### src/rtl/p_alu_if.sv
// Host-side bundle for the p_alu accumulator.
interface p_alu_if #(
  parameter int DATA_W = 8
);
  // Handshake: i_p_alu_start is a level and only its rising edge seen while the
  // ALU is idle starts an operation; the keycode and operand are sampled on that
  // edge cycle. o_p_alu_busy covers the iterative cycles of * and /, and
  // o_p_alu_done pulses for exactly one cycle as the result and flag become valid.
  logic              i_p_alu_start;
  logic [3:0]        i_p_alu_op_keycode;
  logic [DATA_W:0]   i_p_alu_operand;
  logic [DATA_W:0]   o_p_alu_result;
  logic              o_p_alu_overflow_flag;
  logic              o_p_alu_busy;
  logic              o_p_alu_done;
  logic [1:0]        o_p_alu_dbg_state;

  modport master (
    output i_p_alu_start, i_p_alu_op_keycode, i_p_alu_operand,
    input  o_p_alu_result, o_p_alu_overflow_flag, o_p_alu_busy, o_p_alu_done,
    input  o_p_alu_dbg_state
  );

  modport slave (
    input  i_p_alu_start, i_p_alu_op_keycode, i_p_alu_operand,
    output o_p_alu_result, o_p_alu_overflow_flag, o_p_alu_busy, o_p_alu_done,
    output o_p_alu_dbg_state
  );
endinterface

### src/rtl/p_alu.sv
// Sign-magnitude accumulator ALU with iterative shift-add multiply and restoring divide.
// Define P_ALU_DIV_EN to build the divider; without it '/' reports invalid in one cycle.
module p_alu #(
  parameter int DATA_W         = 8,
  parameter int MUL_DIV_CYCLES = DATA_W
) (
  input  logic   i_sys_clock,
  input  logic   i_sys_reset,
  p_alu_if.slave alu
);
  localparam int CNT_W = $clog2(MUL_DIV_CYCLES + 1);

  localparam logic [3:0] OP_ADD = 4'b0000;
  localparam logic [3:0] OP_SUB = 4'b0001;
  localparam logic [3:0] OP_MUL = 4'b0010;
  localparam logic [3:0] OP_DIV = 4'b0011;
  localparam logic [3:0] OP_AND = 4'b0101;
  localparam logic [3:0] OP_OR  = 4'b0110;
  localparam logic [3:0] OP_XOR = 4'b0111;
  localparam logic [3:0] OP_SHR = 4'b1000;
  localparam logic [3:0] OP_SHL = 4'b1001;
  localparam logic [3:0] OP_CLR = 4'b1111;

  typedef enum logic [1:0] {
    ST_IDLE = 2'd0,
    ST_EXEC = 2'd1,
    ST_DONE = 2'd2
  } state_e;

  state_e              state_q, state_d;
  logic                start_prev_q, start_prev_d;
  logic                b_sign_q, b_sign_d;
  logic [CNT_W-1:0]    cnt_q, cnt_d;
  logic [2*DATA_W-1:0] prod_q, prod_d;
  logic [DATA_W:0]     result_q, result_d;
  logic                flag_q, flag_d;
`ifdef P_ALU_DIV_EN
  logic [3:0]          op_q, op_d;
  logic [DATA_W-1:0]   dvsr_q, dvsr_d;
  logic [DATA_W-1:0]   rem_q, rem_d;
  logic [DATA_W-1:0]   quo_q, quo_d;
  logic [DATA_W:0]     div_shifted;
  logic                div_borrow;
  logic [DATA_W-1:0]   rem_step, quo_step;
`endif

  logic                start_in;
  logic [3:0]          op_in;
  logic                a_sign, b_sign_in;
  logic [DATA_W-1:0]   a_mag, b_mag_in;
  logic                accept, is_multi, last_iter;

  logic [DATA_W+1:0]   sa, sb, sum, abs_sum;
  logic [DATA_W-1:0]   sh_mag;
  logic [DATA_W:0]     sc_res;
  logic                sc_ovf, sc_upd;

  logic [DATA_W:0]     mul_hi;
  logic [2*DATA_W-1:0] prod_step;
  logic [DATA_W-1:0]   fin_mag;
  logic [DATA_W:0]     fin_res;
  logic                fin_ovf;

  assign start_in  = alu.i_p_alu_start;
  assign op_in     = alu.i_p_alu_op_keycode;
  assign b_sign_in = alu.i_p_alu_operand[DATA_W];
  assign b_mag_in  = alu.i_p_alu_operand[DATA_W-1:0];
  assign a_sign    = result_q[DATA_W];
  assign a_mag     = result_q[DATA_W-1:0];

  assign accept    = (state_q == ST_IDLE) && start_in && !start_prev_q;
  assign last_iter = (cnt_q == CNT_W'(MUL_DIV_CYCLES - 1));

  // Once the flag is set every op but clear is a one-cycle no-op.
  always_comb begin
    is_multi = 1'b0;
    if (!flag_q) begin
      if (op_in == OP_MUL) is_multi = 1'b1;
`ifdef P_ALU_DIV_EN
      if (op_in == OP_DIV) is_multi = 1'b1;
`endif
    end
  end

  // FSM: state register
  always_ff @(posedge i_sys_clock) begin
    if (i_sys_reset) state_q <= ST_IDLE;
    else             state_q <= state_d;
  end

  // FSM: next state
  always_comb begin
    state_d = state_q;
    case (state_q)
      ST_IDLE: if (accept) state_d = is_multi ? ST_EXEC : ST_DONE;
      ST_EXEC: if (last_iter) state_d = ST_DONE;
      ST_DONE: state_d = ST_IDLE;
      default: state_d = ST_IDLE;
    endcase
  end

  // FSM: outputs
  always_comb begin
    alu.o_p_alu_busy      = (state_q == ST_EXEC);
    alu.o_p_alu_done      = (state_q == ST_DONE);
    alu.o_p_alu_dbg_state = state_q;
  end

  assign alu.o_p_alu_result        = result_q;
  assign alu.o_p_alu_overflow_flag = flag_q;

  // Single-cycle ops; add/sub widen by two bits so |sum| up to 2*(2^W-1) is exact.
  always_comb begin
    sa      = a_sign    ? -{2'b00, a_mag}    : {2'b00, a_mag};
    sb      = b_sign_in ? -{2'b00, b_mag_in} : {2'b00, b_mag_in};
    sum     = (op_in == OP_SUB) ? (sa - sb) : (sa + sb);
    abs_sum = sum[DATA_W+1] ? -sum : sum;
    sh_mag  = (op_in == OP_SHL) ? (a_mag << b_mag_in) : (a_mag >> b_mag_in);
    sc_res  = result_q;
    sc_ovf  = 1'b0;
    sc_upd  = 1'b0;
    case (op_in)
      OP_ADD, OP_SUB: begin
        if (|abs_sum[DATA_W+1:DATA_W]) begin
          sc_ovf = 1'b1;
        end else begin
          sc_upd = 1'b1;
          sc_res = {sum[DATA_W+1] & (|abs_sum[DATA_W-1:0]), abs_sum[DATA_W-1:0]};
        end
      end
      OP_AND: begin sc_upd = 1'b1; sc_res = {1'b0, a_mag & b_mag_in}; end
      OP_OR:  begin sc_upd = 1'b1; sc_res = {1'b0, a_mag | b_mag_in}; end
      OP_XOR: begin sc_upd = 1'b1; sc_res = {1'b0, a_mag ^ b_mag_in}; end
      OP_SHR, OP_SHL: begin
        if (b_sign_in) begin
          sc_ovf = 1'b1;
        end else begin
          sc_upd = 1'b1;
          sc_res = {a_sign & (|sh_mag), sh_mag};
        end
      end
      OP_DIV:  sc_ovf = 1'b1;
      default: sc_upd = 1'b0;
    endcase
  end

  // One shift-add step: add multiplicand into the high half when the low bit is set, shift right.
  always_comb begin
    mul_hi    = {1'b0, prod_q[2*DATA_W-1:DATA_W]} + (prod_q[0] ? {1'b0, a_mag} : '0);
    prod_step = {mul_hi, prod_q[DATA_W-1:1]};
  end

`ifdef P_ALU_DIV_EN
  // One restoring-divide step; the remainder always stays below the divisor.
  always_comb begin
    div_shifted = {rem_q, quo_q[DATA_W-1]};
    div_borrow  = (div_shifted < {1'b0, dvsr_q});
    rem_step    = div_borrow ? div_shifted[DATA_W-1:0] : (div_shifted[DATA_W-1:0] - dvsr_q);
    quo_step    = {quo_q[DATA_W-2:0], ~div_borrow};
  end
`endif

  always_comb begin
    fin_mag = prod_step[DATA_W-1:0];
    fin_ovf = |prod_step[2*DATA_W-1:DATA_W];
`ifdef P_ALU_DIV_EN
    if (op_q == OP_DIV) begin
      fin_mag = quo_step;
      fin_ovf = (dvsr_q == '0);
    end
`endif
    fin_res = {(a_sign ^ b_sign_q) & (|fin_mag), fin_mag};
  end

  always_comb begin
    start_prev_d = start_in;
    b_sign_d     = b_sign_q;
    cnt_d        = cnt_q;
    prod_d       = prod_q;
    result_d     = result_q;
    flag_d       = flag_q;
`ifdef P_ALU_DIV_EN
    op_d         = op_q;
    dvsr_d       = dvsr_q;
    rem_d        = rem_q;
    quo_d        = quo_q;
`endif
    if (accept) begin
      b_sign_d = b_sign_in;
      cnt_d    = '0;
      prod_d   = {{DATA_W{1'b0}}, b_mag_in};
`ifdef P_ALU_DIV_EN
      op_d     = op_in;
      dvsr_d   = b_mag_in;
      rem_d    = '0;
      quo_d    = a_mag;
`endif
      if (op_in == OP_CLR) begin
        result_d = '0;
        flag_d   = 1'b0;
      end else if (!flag_q && !is_multi) begin
        if (sc_ovf)      flag_d   = 1'b1;
        else if (sc_upd) result_d = sc_res;
      end
    end else if (state_q == ST_EXEC) begin
      cnt_d  = cnt_q + CNT_W'(1);
      prod_d = prod_step;
`ifdef P_ALU_DIV_EN
      rem_d  = rem_step;
      quo_d  = quo_step;
`endif
      if (last_iter) begin
        if (fin_ovf) flag_d   = 1'b1;
        else         result_d = fin_res;
      end
    end
  end

  always_ff @(posedge i_sys_clock) begin
    if (i_sys_reset) begin
      start_prev_q <= 1'b0;
      b_sign_q     <= 1'b0;
      cnt_q        <= '0;
      prod_q       <= '0;
      result_q     <= '0;
      flag_q       <= 1'b0;
`ifdef P_ALU_DIV_EN
      op_q         <= '0;
      dvsr_q       <= '0;
      rem_q        <= '0;
      quo_q        <= '0;
`endif
    end else begin
      start_prev_q <= start_prev_d;
      b_sign_q     <= b_sign_d;
      cnt_q        <= cnt_d;
      prod_q       <= prod_d;
      result_q     <= result_d;
      flag_q       <= flag_d;
`ifdef P_ALU_DIV_EN
      op_q         <= op_d;
      dvsr_q       <= dvsr_d;
      rem_q        <= rem_d;
      quo_q        <= quo_d;
`endif
    end
  end
endmodule

### src/flat_wrapper.sv
// flat-port wrapper written by rule: the top's interface ports become plain ports
module p_alu_flat 
#(
  parameter int DATA_W         = 8,
  parameter int MUL_DIV_CYCLES = DATA_W
)
  (i_sys_clock, i_sys_reset, alu_i_p_alu_start, alu_i_p_alu_op_keycode, alu_i_p_alu_operand, alu_o_p_alu_result, alu_o_p_alu_overflow_flag, alu_o_p_alu_busy, alu_o_p_alu_done, alu_o_p_alu_dbg_state);
  p_alu_if #(.DATA_W(DATA_W)) alu_i ();
  input  logic i_sys_clock;
  input  logic i_sys_reset;
  input wire logic [$bits(alu_i.i_p_alu_start)-1:0] alu_i_p_alu_start;
  input wire logic [$bits(alu_i.i_p_alu_op_keycode)-1:0] alu_i_p_alu_op_keycode;
  input wire logic [$bits(alu_i.i_p_alu_operand)-1:0] alu_i_p_alu_operand;
  output wire logic [$bits(alu_i.o_p_alu_result)-1:0] alu_o_p_alu_result;
  output wire logic [$bits(alu_i.o_p_alu_overflow_flag)-1:0] alu_o_p_alu_overflow_flag;
  output wire logic [$bits(alu_i.o_p_alu_busy)-1:0] alu_o_p_alu_busy;
  output wire logic [$bits(alu_i.o_p_alu_done)-1:0] alu_o_p_alu_done;
  output wire logic [$bits(alu_i.o_p_alu_dbg_state)-1:0] alu_o_p_alu_dbg_state;
  assign alu_i.i_p_alu_start = alu_i_p_alu_start;
  assign alu_i.i_p_alu_op_keycode = alu_i_p_alu_op_keycode;
  assign alu_i.i_p_alu_operand = alu_i_p_alu_operand;
  assign alu_o_p_alu_result = alu_i.o_p_alu_result;
  assign alu_o_p_alu_overflow_flag = alu_i.o_p_alu_overflow_flag;
  assign alu_o_p_alu_busy = alu_i.o_p_alu_busy;
  assign alu_o_p_alu_done = alu_i.o_p_alu_done;
  assign alu_o_p_alu_dbg_state = alu_i.o_p_alu_dbg_state;
  p_alu #(.DATA_W(DATA_W), .MUL_DIV_CYCLES(MUL_DIV_CYCLES)) u_core (.i_sys_clock(i_sys_clock), .i_sys_reset(i_sys_reset), .alu(alu_i));
endmodule
### config.mk
export PLATFORM = ihp-sg13g2
export DESIGN_NAME = p_alu_flat
export DESIGN_NICKNAME = d
export VERILOG_FILES = /design/src/rtl/p_alu_if.sv /design/src/rtl/p_alu.sv /design/src/flat_wrapper.sv
export SDC_FILE = /design/constraint.sdc
export NUM_CORES = 1
export LEC_CHECK = 0
export CORE_MARGIN = 22
export CORE_UTILIZATION = 55
export DETAILED_ROUTE_END_ITERATION = 8
export DONT_BUFFER_PORTS = 1
export PLACE_DENSITY_LB_ADDON = 0.1
export SETUP_SLACK_MARGIN = 0.05
export SLEW_MARGIN = 20
export SYNTH_ARGS = -nofsm -noshare
export SYNTH_HDL_FRONTEND = slang
export SYNTH_SLANG_ARGS = --single-unit
### constraint.sdc
create_clock -name i_sys_clock -period 2.4 [get_ports i_sys_clock]
set_clock_uncertainty 0.05 [all_clocks]
set_input_delay 0.12 -clock i_sys_clock [delete_from_list [all_inputs] [get_ports i_sys_clock]]
set_output_delay 0.12 -clock i_sys_clock [all_outputs]
set_load 0.01 [all_outputs]
==> results.tsv, run 1 <==
stage	metric	value	unit
clock_network	cts_tree	done	
critical_path	cp.arrival	2.45	ns
global_route	antenna_found_initial	0	
place	place_congestion	0.535	
timing	slew_violations	0	
place	hpwl	16.8	mm
critical_path	cpMostUsedCell	buf_1	
clock_network	path_clk_slew	0.05	ns
clock_network	cts_root_buffer	buf_4	
yosys	yosysTopAreaCell	dfrbpq_1	
timing	setup_viol	0	
floorplan	core-area	0.0149	sq mm
global_route	gr-total-overflow	0	
power	ir_drop	2.19	mV
finish	area_growth_syn_to_layout	10.3	%
global_route	grt_pass1_vias	5156	
timing	worst_slack	0.00187	ns
timing	worstMarginPinSlew	0.316	ns
routing	ant_nets	0	
routing	routed_wl	21.5	mm
timing	drv_fanout	0	
critical_path	cp_top_family	simple AND/OR/NAND/NOR gates	
clock_network	clock_latency	0.22	ns
clock_network	cts_buffer_depth	2	
timing	hold_viol	0	
timing	whs	0.00561	ns
yosys	synth_cells	725	
routing	dr.max_layer_used	Metal4	
routing	wl_per_cell	25.9	um
power	p_leak	0.379	uW
yosys	netlist_area	0.00833	sq mm
floorplan	n_tap_cell	0	
global_route	grt_max_degree	30	
place	portBuffers	0	
routing	wl_metal3	9.85	mm
flow_run	maxCapViolCount	0	
timing	period_needed	2.40	ns
critical_path	cp.required	2.45	ns
timing	relSlewSlack	0.874	
clock_network	cts_max_level	3	
yosys	yosysSeqAreaShare	0.200	
finish	drive_gt1_frac	0.0565	
finish	diodes	0	
critical_path	critPathKind	flip-flop to flip-flop	
yosys	yosys_warnings	1	
global_route	grt_usage	0.102	
finish	final_common_cell	buf_1	
outcome	status	complete, no violations	
floorplan	design.die.area	0.0279	sq mm
finish	final_cell_mix	112 x buf_1, 74 x nand2_1, 71 x o21ai_1, 71 x nor2_1, 70 x a21oi_1	
critical_path	timing.critical_path.buf_inv	5	
global_route	grt_pass1_wl	33.2	mm
place	pre_cts_ws	-0.114	ns
floorplan	die_width	167	um
critical_path	cpMaxStageDelayCell	or4_1	
power	power_density	170	mW/mm^2
timing	period_share	0.999	
critical_path	cpPeakStageDelay	0.26	ns
timing	rsz0062_at_grt	yes	
routing	drt_iter0_drc	404	
clock_network	cts_buffers	9	
routing	drc	0	
routing	wl_metal4	1.43	mm
floorplan	die-height	167	um
timing	max_freq	417	MHz
clock_network	numClockSinks	34	
yosys	synth_top_cell_area_share	0.200	
critical_path	path_max_fanout	8	
yosys	ys_seq_elements	34	
worst_hold_path	hp-class	primary input to flip-flop	
yosys	synth_area_leaders	dfrbpq_1 20%, a21oi_1 7.9%, o21ai_1 7.7%	
finish	num-nets-final	844	
floorplan	io-pin-count	30	
routing	firstDrtPassIters	4	
yosys	synth_cell_type_count	35	
critical_path	endpoint_kind	flip-flop	
yosys	synthFlopType	dfrbpq_1	
routing	viasPerCell	6.67	
routing	wl_metal2	10.2	mm
critical_path	path_cells	or4_1 > buf_1 > nor3_2 > nor2_1 > xnor2_1 > buf_2 > buf_1 > xnor2_1 > buf_1 > nor3_1 > nand3_1 > nand3b_1 > nand4_1 > a21oi_2 > o21ai_1 > nand3_1 > buf_8 > mux2_1	
routing	vias	5549	
yosys	synth.avg_cell_area	11.5	sq um
critical_path	startpoint_type	flip-flop	
floorplan	rows	32	
floorplan	initial_core_util	0.561	
## routing by layer
metal / track usage / vias up
Metal5: 0 / -
Metal4: 0.00631 / 0
Metal3: 0.166 / 258
Metal2: 0.246 / 2562
Metal1: - / 2729
## kinds of logic after synthesis
family,count (synthesis),synth area share
compound gates,197,0.234
flops,34,0.200
buf+inv,99,0.0956
simple gates,330,0.351
mux,17,0.0370
xor+xnor,47,0.0819
other cells,1,0.000871
## sequential cells by signal, summed over array words and instances, names as in the netlist
signal and count:
u_core.alu.o_p_alu_dbg_state 2, u_core.alu.o_p_alu_overflow_flag 1, u_core.alu.o_p_alu_result 9, u_core.b_sign_q 1
u_core.cnt_q 4, u_core.prod_q 16, u_core.start_prev_q 1
## Yosys cell counts (2+ instances only)
| cell | number |
|---|---|
| buf_2 | 4 |
| or3_1 | 9 |
| xnor2_1 | 37 |
| nand3b_1 | 4 |
| nand2b_1 | 19 |
| nand3_1 | 37 |
| a21oi_1 | 73 |
| and3_1 | 5 |
| and4_1 | 4 |
| nand4_1 | 19 |
| and2_1 | 11 |
| buf_8 | 2 |
| buf_1 | 57 |
| nor4_1 | 10 |
| dfrbpq_1 | 34 |
| a21oi_2 | 2 |
| or2_1 | 10 |
| a221oi_1 | 12 |
| nor3_2 | 2 |
| xor2_1 | 10 |
| a22oi_1 | 30 |
| nor2b_1 | 19 |
| inv_1 | 28 |
| nor2_1 | 73 |
| nand2_1 | 76 |
| o21ai_1 | 71 |
| or4_1 | 7 |
| nor3_1 | 23 |
| mux2_1 | 17 |
| buf_4 | 7 |
| a21o_1 | 9 |
## report_power, final
group	switching (uW)	internal, uW	total, uW
clock	142	145	287
combinational	273	197	470
sequential	16.8	791	808
## through the flow
stage | util | setup TNS [ns] | cell area [sq um] | instances | total power (uW)
CTS | 0.606 | 0 | 9010 | 817 | 1540
global route | 0.618 | -1.38 | 9190 | 832 | 1630
detailed placement | 0.584 | -0.907 | 8690 | 787 | 1250
global placement | 0.584 | -0.356 | 8690 | 787 | 1240
finish | 0.618 | 0 | 9190 | 832 | 1560
floorplan | - | -0.355 | 8570 | 758 | 1160
## worst register-to-register path: cells and delay by family, from the launching register on
family / cells / stage delay [ns]
AO/OA/AOI/OAI: 2 / 0.19
AND/OR/NAND/NOR: 8 / 0.92
flip-flops: 1 / 0.21
buffers and inverters: 5 / 0.52
multiplexers: 1 / 0.16
XOR/XNOR: 2 / 0.23
## cell type report
cell class / count / area [sq um]
Multi-Input combinational cell: 591 / 5940
Clock buffer: 9 / 131
Fill cell: 879 / 5670
Inverter: 28 / 152
Clock inverter: 6 / 32.7
Tie cell: 34 / 247
Timing Repair Buffer: 130 / 1020
Sequential cell: 34 / 1670
## repair_timing
action / 4_1_cts / 5_1_grt
gates resized for setup: 8 / 14
gates cloned: 0 / 0
hold buffers: 3 / 0
setup buffers: 12 / 15
setup endpoints to repair: 9 / 10
pin swaps: 8 / 23
endpoints found under the hold margin: 12 / 0
## worst paths after layout
check	start	end	slack, ns	cells after the start
setup / recovery	u_core.alu.o_p_alu_result[3]$_SDFFE_PP0P_	u_core.alu.o_p_alu_result[2]$_SDFFE_PP0P_	0.002	18
hold reg to reg	u_core.b_sign_q$_SDFFE_PP0P_	u_core.b_sign_q$_SDFFE_PP0P_	0.27	2
setup reg to reg	u_core.alu.o_p_alu_result[3]$_SDFFE_PP0P_	u_core.alu.o_p_alu_result[2]$_SDFFE_PP0P_	0.002	18
hold / removal	i_sys_reset	u_core.alu.o_p_alu_result[7]$_SDFFE_PP0P_	0.006	2
No activity file was read; power rests on OpenSTA's default activity.
==> run 2: changes to the inputs <==
--- a/config.mk
+++ b/config.mk
@@ -5,10 +5,12 @@
 export SDC_FILE = /design/constraint.sdc
 export NUM_CORES = 1
 export LEC_CHECK = 0
+export CAP_MARGIN = 15
 export CORE_MARGIN = 22
 export CORE_UTILIZATION = 55
 export DETAILED_ROUTE_END_ITERATION = 8
 export DONT_BUFFER_PORTS = 1
+export GPL_TIMING_DRIVEN = 0
 export PLACE_DENSITY_LB_ADDON = 0.1
 export SETUP_SLACK_MARGIN = 0.05
 export SLEW_MARGIN = 20
==> run 2 against run 1 <==
The run now ends with setup timing unresolved. Clock power up 6%. Combinational power up 24%. Non-clock buffer count up 46. Design area up 8.0%. Register-to-register slack worse by 0.32 ns. Sequential power about the same. Flip-flop and latch count unchanged. Total power up 8.0%. Core utilization up 4.9 points. Clock-buffer cell count unchanged. Via count up 9.3%. Critical path depth up 2. Critical path type unchanged. Largest power group unchanged.
==> results.tsv, run 2 (synthesis gave the netlist of run 1 again) <==
stage	metric	value	unit	change
outcome	status	complete, but fails checks		
power	intPower	1180	uW	+4.1%
global_route	grt_usage	0.112		+0.00994
timing	slew_violations	0		unchanged
outcome	violations	setup timing		
timing	period_needed	2.72	ns	+0.318 ns
clock_network	clock_latency	0.24	ns	+0.02 ns
timing	relSlewSlack	0.771		-0.104
critical_path	startpoint_type	flip-flop		
floorplan	die-height	167	um	unchanged
power	p_sw	509	uW	+18%
clock_network	numClockSinks	34		unchanged
finish	drive_gt1_frac	0.0877		+0.0312
finish	diodes	0		unchanged
power	swShare	0.302		+0.0258
finish	num-nets-final	890		+5.5%
critical_path	critPathKind	flip-flop to flip-flop		
clock_network	cts_max_level	3		unchanged
routing	ant_nets	0		unchanged
global_route	grt_pass1_wl	36.4	mm	+9.5%
timing	setup_viol	10		+10
clock_network	cts_root_buffer	buf_4		
finish	final_common_cell	buf_1		
global_route	grt_pass1_vias	5513		+6.9%
routing	firstDrtPassIters	7		+3
worst_hold_path	hp-class	primary input to flip-flop		
floorplan	rows	32		unchanged
power	pwr-share-comb	0.344		+0.044
place	placed_area	0.00893	sq mm	+2.8%
global_route	grt_max_degree	9		-70%
finish	final_area	0.00992	sq mm	+8.0%
finish	area_growth_syn_to_layout	19.1	%	
routing	viasPerCell	6.91		+3.5%
worst_hold_path	holdPathStages	3		+1
global_route	antenna_found_initial	0		unchanged
power	clkPwrFrac	0.180		-0.003
critical_path	cp.arrival	2.77	ns	+0.32 ns
power	p_seq_frac	0.476		-0.040
floorplan	initial_core_util	0.561		unchanged
power	p_leak	0.350	uW	-7.7%
routing	routed_wl	23.9	mm	+11%
place	place_congestion	0.500		-6.5%
finish	final_cell_mix	135 x buf_1, 75 x nand2_1, 71 x o21ai_1, 71 x nor2_1, 66 x a21oi_1		
flow_run	maxCapViolCount	0		unchanged
timing	drv_fanout	0		unchanged
floorplan	design.die.area	0.0279	sq mm	unchanged
finish	top_register	u_core.prod_q		
routing	wl_per_cell	27.2	um	+5.2%
timing	worst_slack	-0.316	ns	-0.318 ns
floorplan	die_width	167	um	unchanged
timing	max_freq	368	MHz	-12%
routing	vias	6063		+9.3%
floorplan	core-area	0.0149	sq mm	unchanged
power	ir_drop	2.50	mV	+14%
critical_path	endpoint_kind	flip-flop		
place	hpwl	18.1	mm	+7.7%
timing	period_share	1.13		+0.133
critical_path	path_max_fanout	8		unchanged
critical_path	cp.required	2.46	ns	about the same
routing	drt_iter0_drc	663		+64%
floorplan	n_tap_cell	0		unchanged
power	finalPower	1690	uW	+8.0%
place	portBuffers	0		unchanged
clock_network	path_clk_slew	0.05	ns	about the same
finish	n_fill_cell	828		-5.8%
clock_network	cts_buffer_depth	2		unchanged
clock_network	cts_buffers	9		unchanged
floorplan	io-pin-count	30		unchanged
timing	rsz0062_at_grt	yes		
power	power_density	170	mW/mm^2	about the same
timing	hold_viol	0		unchanged
critical_path	worst_r2r_path_depth	20		+2
global_route	gr-total-overflow	0		unchanged
finish	largest_reg_flops	16		unchanged
clock_network	cts_tree	done		
routing	drc	0		unchanged
timing	final.setup.tns	-2.74	ns	-2.74 ns
timing	worstMarginPinSlew	0.575	ns	+0.260 ns
-- run 2: changes by cell type in the layout (fill, tap and decap cells not counted), moves of 2 or more --
cell / delta
buf_16: +5
buf_4: +10
buf_8: +8
buf_1: +23
a21oi_2: +4
a21oi_1: -4
dlygate4sd3_1: -2
buf_2: +2
-- run 2: area by class of cell --
| cell class | instances | area [sq um] | share of cell area |
|---|---|---|---|
| multi-input combinational | 591 | 5950 | 0.600 |
| sequential | 34 | 1670 | 0.169 |
| timing repair buffer | 107 | 1030 | 0.104 |
| buffer | 69 | 700 | 0.0706 |
| tie | 34 | 247 | 0.0249 |
| inverter | 28 | 152 | 0.0154 |
| clock buffer | 9 | 131 | 0.0132 |
| clock inverter | 6 | 32.7 | 0.00329 |
-- run 2: power by group through the flow --
stage	Combinational [uW]	Clock (uW)	Sequential, uW
global placement	447	0	813
global route	621	333	806
finish	581	304	805
CTS	546	309	805
floorplan	352	0	808
detailed placement	477	0	813
-- run 2: layer usage --
metal / global-route usage / routed length [um] / share of wire
Metal2: 0.302 / 11300 / 0.47
Metal5: 0 / 24 / 0.0010
Metal3: 0.157 / 9550 / 0.40
Metal4: 0.00711 / 2980 / 0.12
-- run 2: critical path, cell delays in order, from the launching register on --
cell and delay (ns):
dfrbpq_2 0.21, buf_8 0.09, buf_16 0.07, or3_1 0.14, a221oi_1 0.13, buf_2 0.12
buf_8 0.08, buf_1 0.09, nand2_1 0.09, a21oi_1 0.11, o21ai_1 0.14, and3_1 0.12
a221oi_1 0.22, nand2_2 0.10, mux2_1 0.18, nand2_1 0.06, o21ai_1 0.12, nand3_1 0.14
buf_8 0.12, buf_16 0.08, mux2_1 0.14
-- run 2: timing repair --
item,in CTS,in global routing
hold buffers,1,0
pin swaps,32,17
gates cloned,0,0
gates resized for setup,57,8
endpoints found under the setup margin,14,11
setup buffers,41,16
endpoints found under the hold margin,1,0
-- run 2: final timing paths --
check / slack, ns / endpoint / from
worst max register to register: -0.32 / u_core.alu.o_p_alu_result[8]$_SDFFE_PP0P_ / u_core.alu.o_p_alu_result[0]$_SDFFE_PP0P_
worst min register to register: 0.26 / u_core.b_sign_q$_SDFFE_PP0P_ / u_core.b_sign_q$_SDFFE_PP0P_
worst max-delay path: -0.32 / u_core.alu.o_p_alu_result[8]$_SDFFE_PP0P_ / u_core.alu.o_p_alu_result[0]$_SDFFE_PP0P_
worst min-delay path: 0.05 / u_core.b_sign_q$_SDFFE_PP0P_ / alu_i_p_alu_operand[8]
-- run 2: through the flow --
stage          setup slack [ns]  instances  hold WS (ns)  utilization
6_report                 -0.316        878        0.0533        0.668
5_1_grt                  -0.462        878        0.0361        0.668
4_1_cts                  -0.275        862        0.0403        0.657
3_5_place_dp             -0.967        807         0.172        0.601
3_3_place_gp             -0.502        758         0.168        0.577
2_1_floorplan           -0.0395        758         0.160            -
==> run 3: changes to the inputs <==
==> constraint.sdc (replaced) <==
create_clock -name i_sys_clock -period 2.68 [get_ports i_sys_clock]
set_clock_uncertainty 0.05 [all_clocks]
set_input_delay 0.134 -clock i_sys_clock [delete_from_list [all_inputs] [get_ports i_sys_clock]]
set_output_delay 0.134 -clock i_sys_clock [all_outputs]
set_load 0.01 [all_outputs]
==> run 3 against run 2 <==
The run still ends with setup timing unresolved. First-iteration DRC count down 12%. Clock-buffer cell count unchanged. Register-to-register slack better by 0.27 ns. Design area down 2.6%. Global-route usage up 0.056 points. Fmax down 0.43%. Largest power group unchanged. Core utilization down 1.7 points. Routed wire length down 1.6%. Total power down 12%. Critical path type unchanged. Flip-flop and latch count unchanged.
==> results.tsv, run 3 (synthesis gave the netlist of run 1 again) <==
stage	metric	value	unit	change
outcome	status	complete, but fails checks		
outcome	violations	setup timing		
clock_network	numClockSinks	34		unchanged
timing	slew_violations	0		unchanged
routing	wl_per_cell	27.4	um	+0.66%
routing	routed_wl	23.5	mm	-1.6%
timing	final.setup.tns	-0.290	ns	+2.45 ns
flow_run	maxCapViolCount	0		unchanged
global_route	antenna_found_initial	0		unchanged
power	ir_drop	2.74	mV	+9.4%
timing	drv_fanout	0		unchanged
timing	period_share	1.02		-0.114
finish	area_growth_syn_to_layout	16.0	%	
floorplan	io-pin-count	30		unchanged
routing	vias	5961		-1.7%
place	hpwl	18.3	mm	+1.3%
routing	drt_iter0_drc	585		-12%
critical_path	cpMaxStageDelayCell	dfrbpq_2		
place	portBuffers	0		unchanged
floorplan	core-area	0.0149	sq mm	unchanged
clock_network	cts_buffer_depth	2		unchanged
global_route	grt_pass1_wl	36.6	mm	+0.65%
floorplan	n_tap_cell	0		unchanged
critical_path	cp.arrival	2.78	ns	about the same
finish	num-nets-final	870		-2.2%
clock_network	cts_tree	done		
critical_path	timing.critical_path.buf_inv	6		-1
clock_network	path_clk_slew	0.05	ns	about the same
place	placed_area	0.00893	sq mm	unchanged
floorplan	rows	32		unchanged
critical_path	cpPeakStageDelay	0.21	ns	about the same
floorplan	design.die.area	0.0279	sq mm	unchanged
place	dp_cells	807		unchanged
timing	hold_viol	0		unchanged
finish	largest_reg_flops	16		unchanged
timing	setup_viol	9		-1
critical_path	critPathKind	flip-flop to flip-flop		
floorplan	die-height	167	um	unchanged
global_route	gr-total-overflow	0		unchanged
clock_network	cts_root_buffer	buf_4		
finish	final_area	0.00967	sq mm	-2.6%
clock_network	cts_buffers	9		unchanged
timing	worst_slack	-0.0479	ns	+0.268 ns
critical_path	startpoint_type	flip-flop		
timing	relSlewSlack	0.771		+0.000860
place	pre_cts_ws	-0.696	ns	+0.270 ns
finish	diodes	0		unchanged
floorplan	die_width	167	um	unchanged
global_route	grt_max_degree	9		unchanged
global_route	grt_pass1_vias	5450		-1.1%
critical_path	cp.required	2.74	ns	+0.28 ns
finish	n_fill_cell	861		+4.0%
finish	final_cell_mix	120 x buf_1, 75 x nand2_1, 71 x a21oi_1, 71 x o21ai_1, 71 x nor2_1		
power	finalPower	1490	uW	-12%
place	place_congestion	0.506		+1.3%
routing	viasPerCell	6.95		+0.61%
finish	drive_gt1_frac	0.0746		-0.0131
routing	ant_nets	0		unchanged
worst_hold_path	hp-class	primary input to flip-flop		
timing	max_freq	367	MHz	-0.43%
power	p_leak	0.362	uW	+3.3%
critical_path	path_max_fanout	8		unchanged
floorplan	initial_core_util	0.561		unchanged
routing	drc	0		unchanged
timing	rsz0062_at_grt	yes		
timing	worstMarginPinSlew	0.573	ns	-0.00216 ns
finish	final_common_cell	buf_1		
timing	period_needed	2.73	ns	+0.0117 ns
routing	firstDrtPassIters	5		-2
critical_path	endpoint_kind	flip-flop		
power	power_density	154	mW/mm^2	-9.2%
clock_network	clock_latency	0.24	ns	about the same
finish	final_cells	858		-2.3%
critical_path	cp_top_family	simple AND/OR/NAND/NOR gates		
clock_network	cts_max_level	3		unchanged
global_route	grt_usage	0.112		+0.000562
finish	top_register	u_core.prod_q		
critical_path	path_cells	buf_8 > buf_16 > or4_1 > buf_8 > and3_1 > o21ai_1 > nor3_1 > nor4_2 > o21ai_1 > buf_4 > a221oi_1 > nand2_2 > mux2_1 > a21oi_2 > o21ai_1 > nand3_1 > buf_8 > buf_16 > mux2_1		
[run 3: metal layers]
layer   global-route usage  vias to the layer above  wire (um)
Metal1                   -                     2789          -
Metal2               0.301                     2777      11600
Metal3               0.159                      385       9410
Metal4             0.00873                       10       2440
Metal5                   0                        -         84
[run 3: final timing paths]
| kind | startpoint | end | slack [ns] | depth (start not counted) |
|---|---|---|---|---|
| worst max-delay path | u_core.alu.o_p_alu_result[0]$_SDFFE_PP0P_ | u_core.alu.o_p_alu_result[2]$_SDFFE_PP0P_ | -0.05 | 19 |
| worst min-delay path | alu_i_p_alu_operand[8] | u_core.b_sign_q$_SDFFE_PP0P_ | 0.06 | 3 |
| worst max register to register | u_core.alu.o_p_alu_result[0]$_SDFFE_PP0P_ | u_core.alu.o_p_alu_result[2]$_SDFFE_PP0P_ | -0.05 | 19 |
| worst min register to register | u_core.b_sign_q$_SDFFE_PP0P_ | u_core.b_sign_q$_SDFFE_PP0P_ | 0.28 | 2 |
[run 3: final cells by class]
class / instances / area [sq um] / area share
buffer: 69 / 715 / 0.0740
clock buffer: 9 / 131 / 0.0135
clock inverter: 6 / 32.7 / 0.00338
inverter: 28 / 152 / 0.0158
multi-input combinational: 591 / 5920 / 0.613
sequential: 34 / 1670 / 0.173
tie: 34 / 247 / 0.0255
timing repair buffer: 87 / 793 / 0.0820
[run 3: tightest hold or removal path: stages]
cell     delay [ns]
buf_2          0.09
nand2_1        0.04
a21oi_1        0.05
[run 3: metrics by stage]
stage,hold WS (ns),util
CTS,0.0538,0.648
global route,0.0570,0.650
finish,0.0621,0.650
global placement,0.182,0.577
detailed placement,0.185,0.601
floorplan,0.174,-
[run 3: power by group]
group / switching [uW] / total [uW] / internal, uW
Clock: 144 / 274 / 130
Sequential: 13.3 / 721 / 708
Combinational: 295 / 498 / 203
Total: 453 / 1490 / 1040
[run 3: timing repair]
item	in CTS	in global routing
endpoints found under the hold margin	1	0
hold buffers	1	0
setup endpoints to repair	10	10
pin swaps	24	10
setup buffers	33	8
resized for setup	53	6
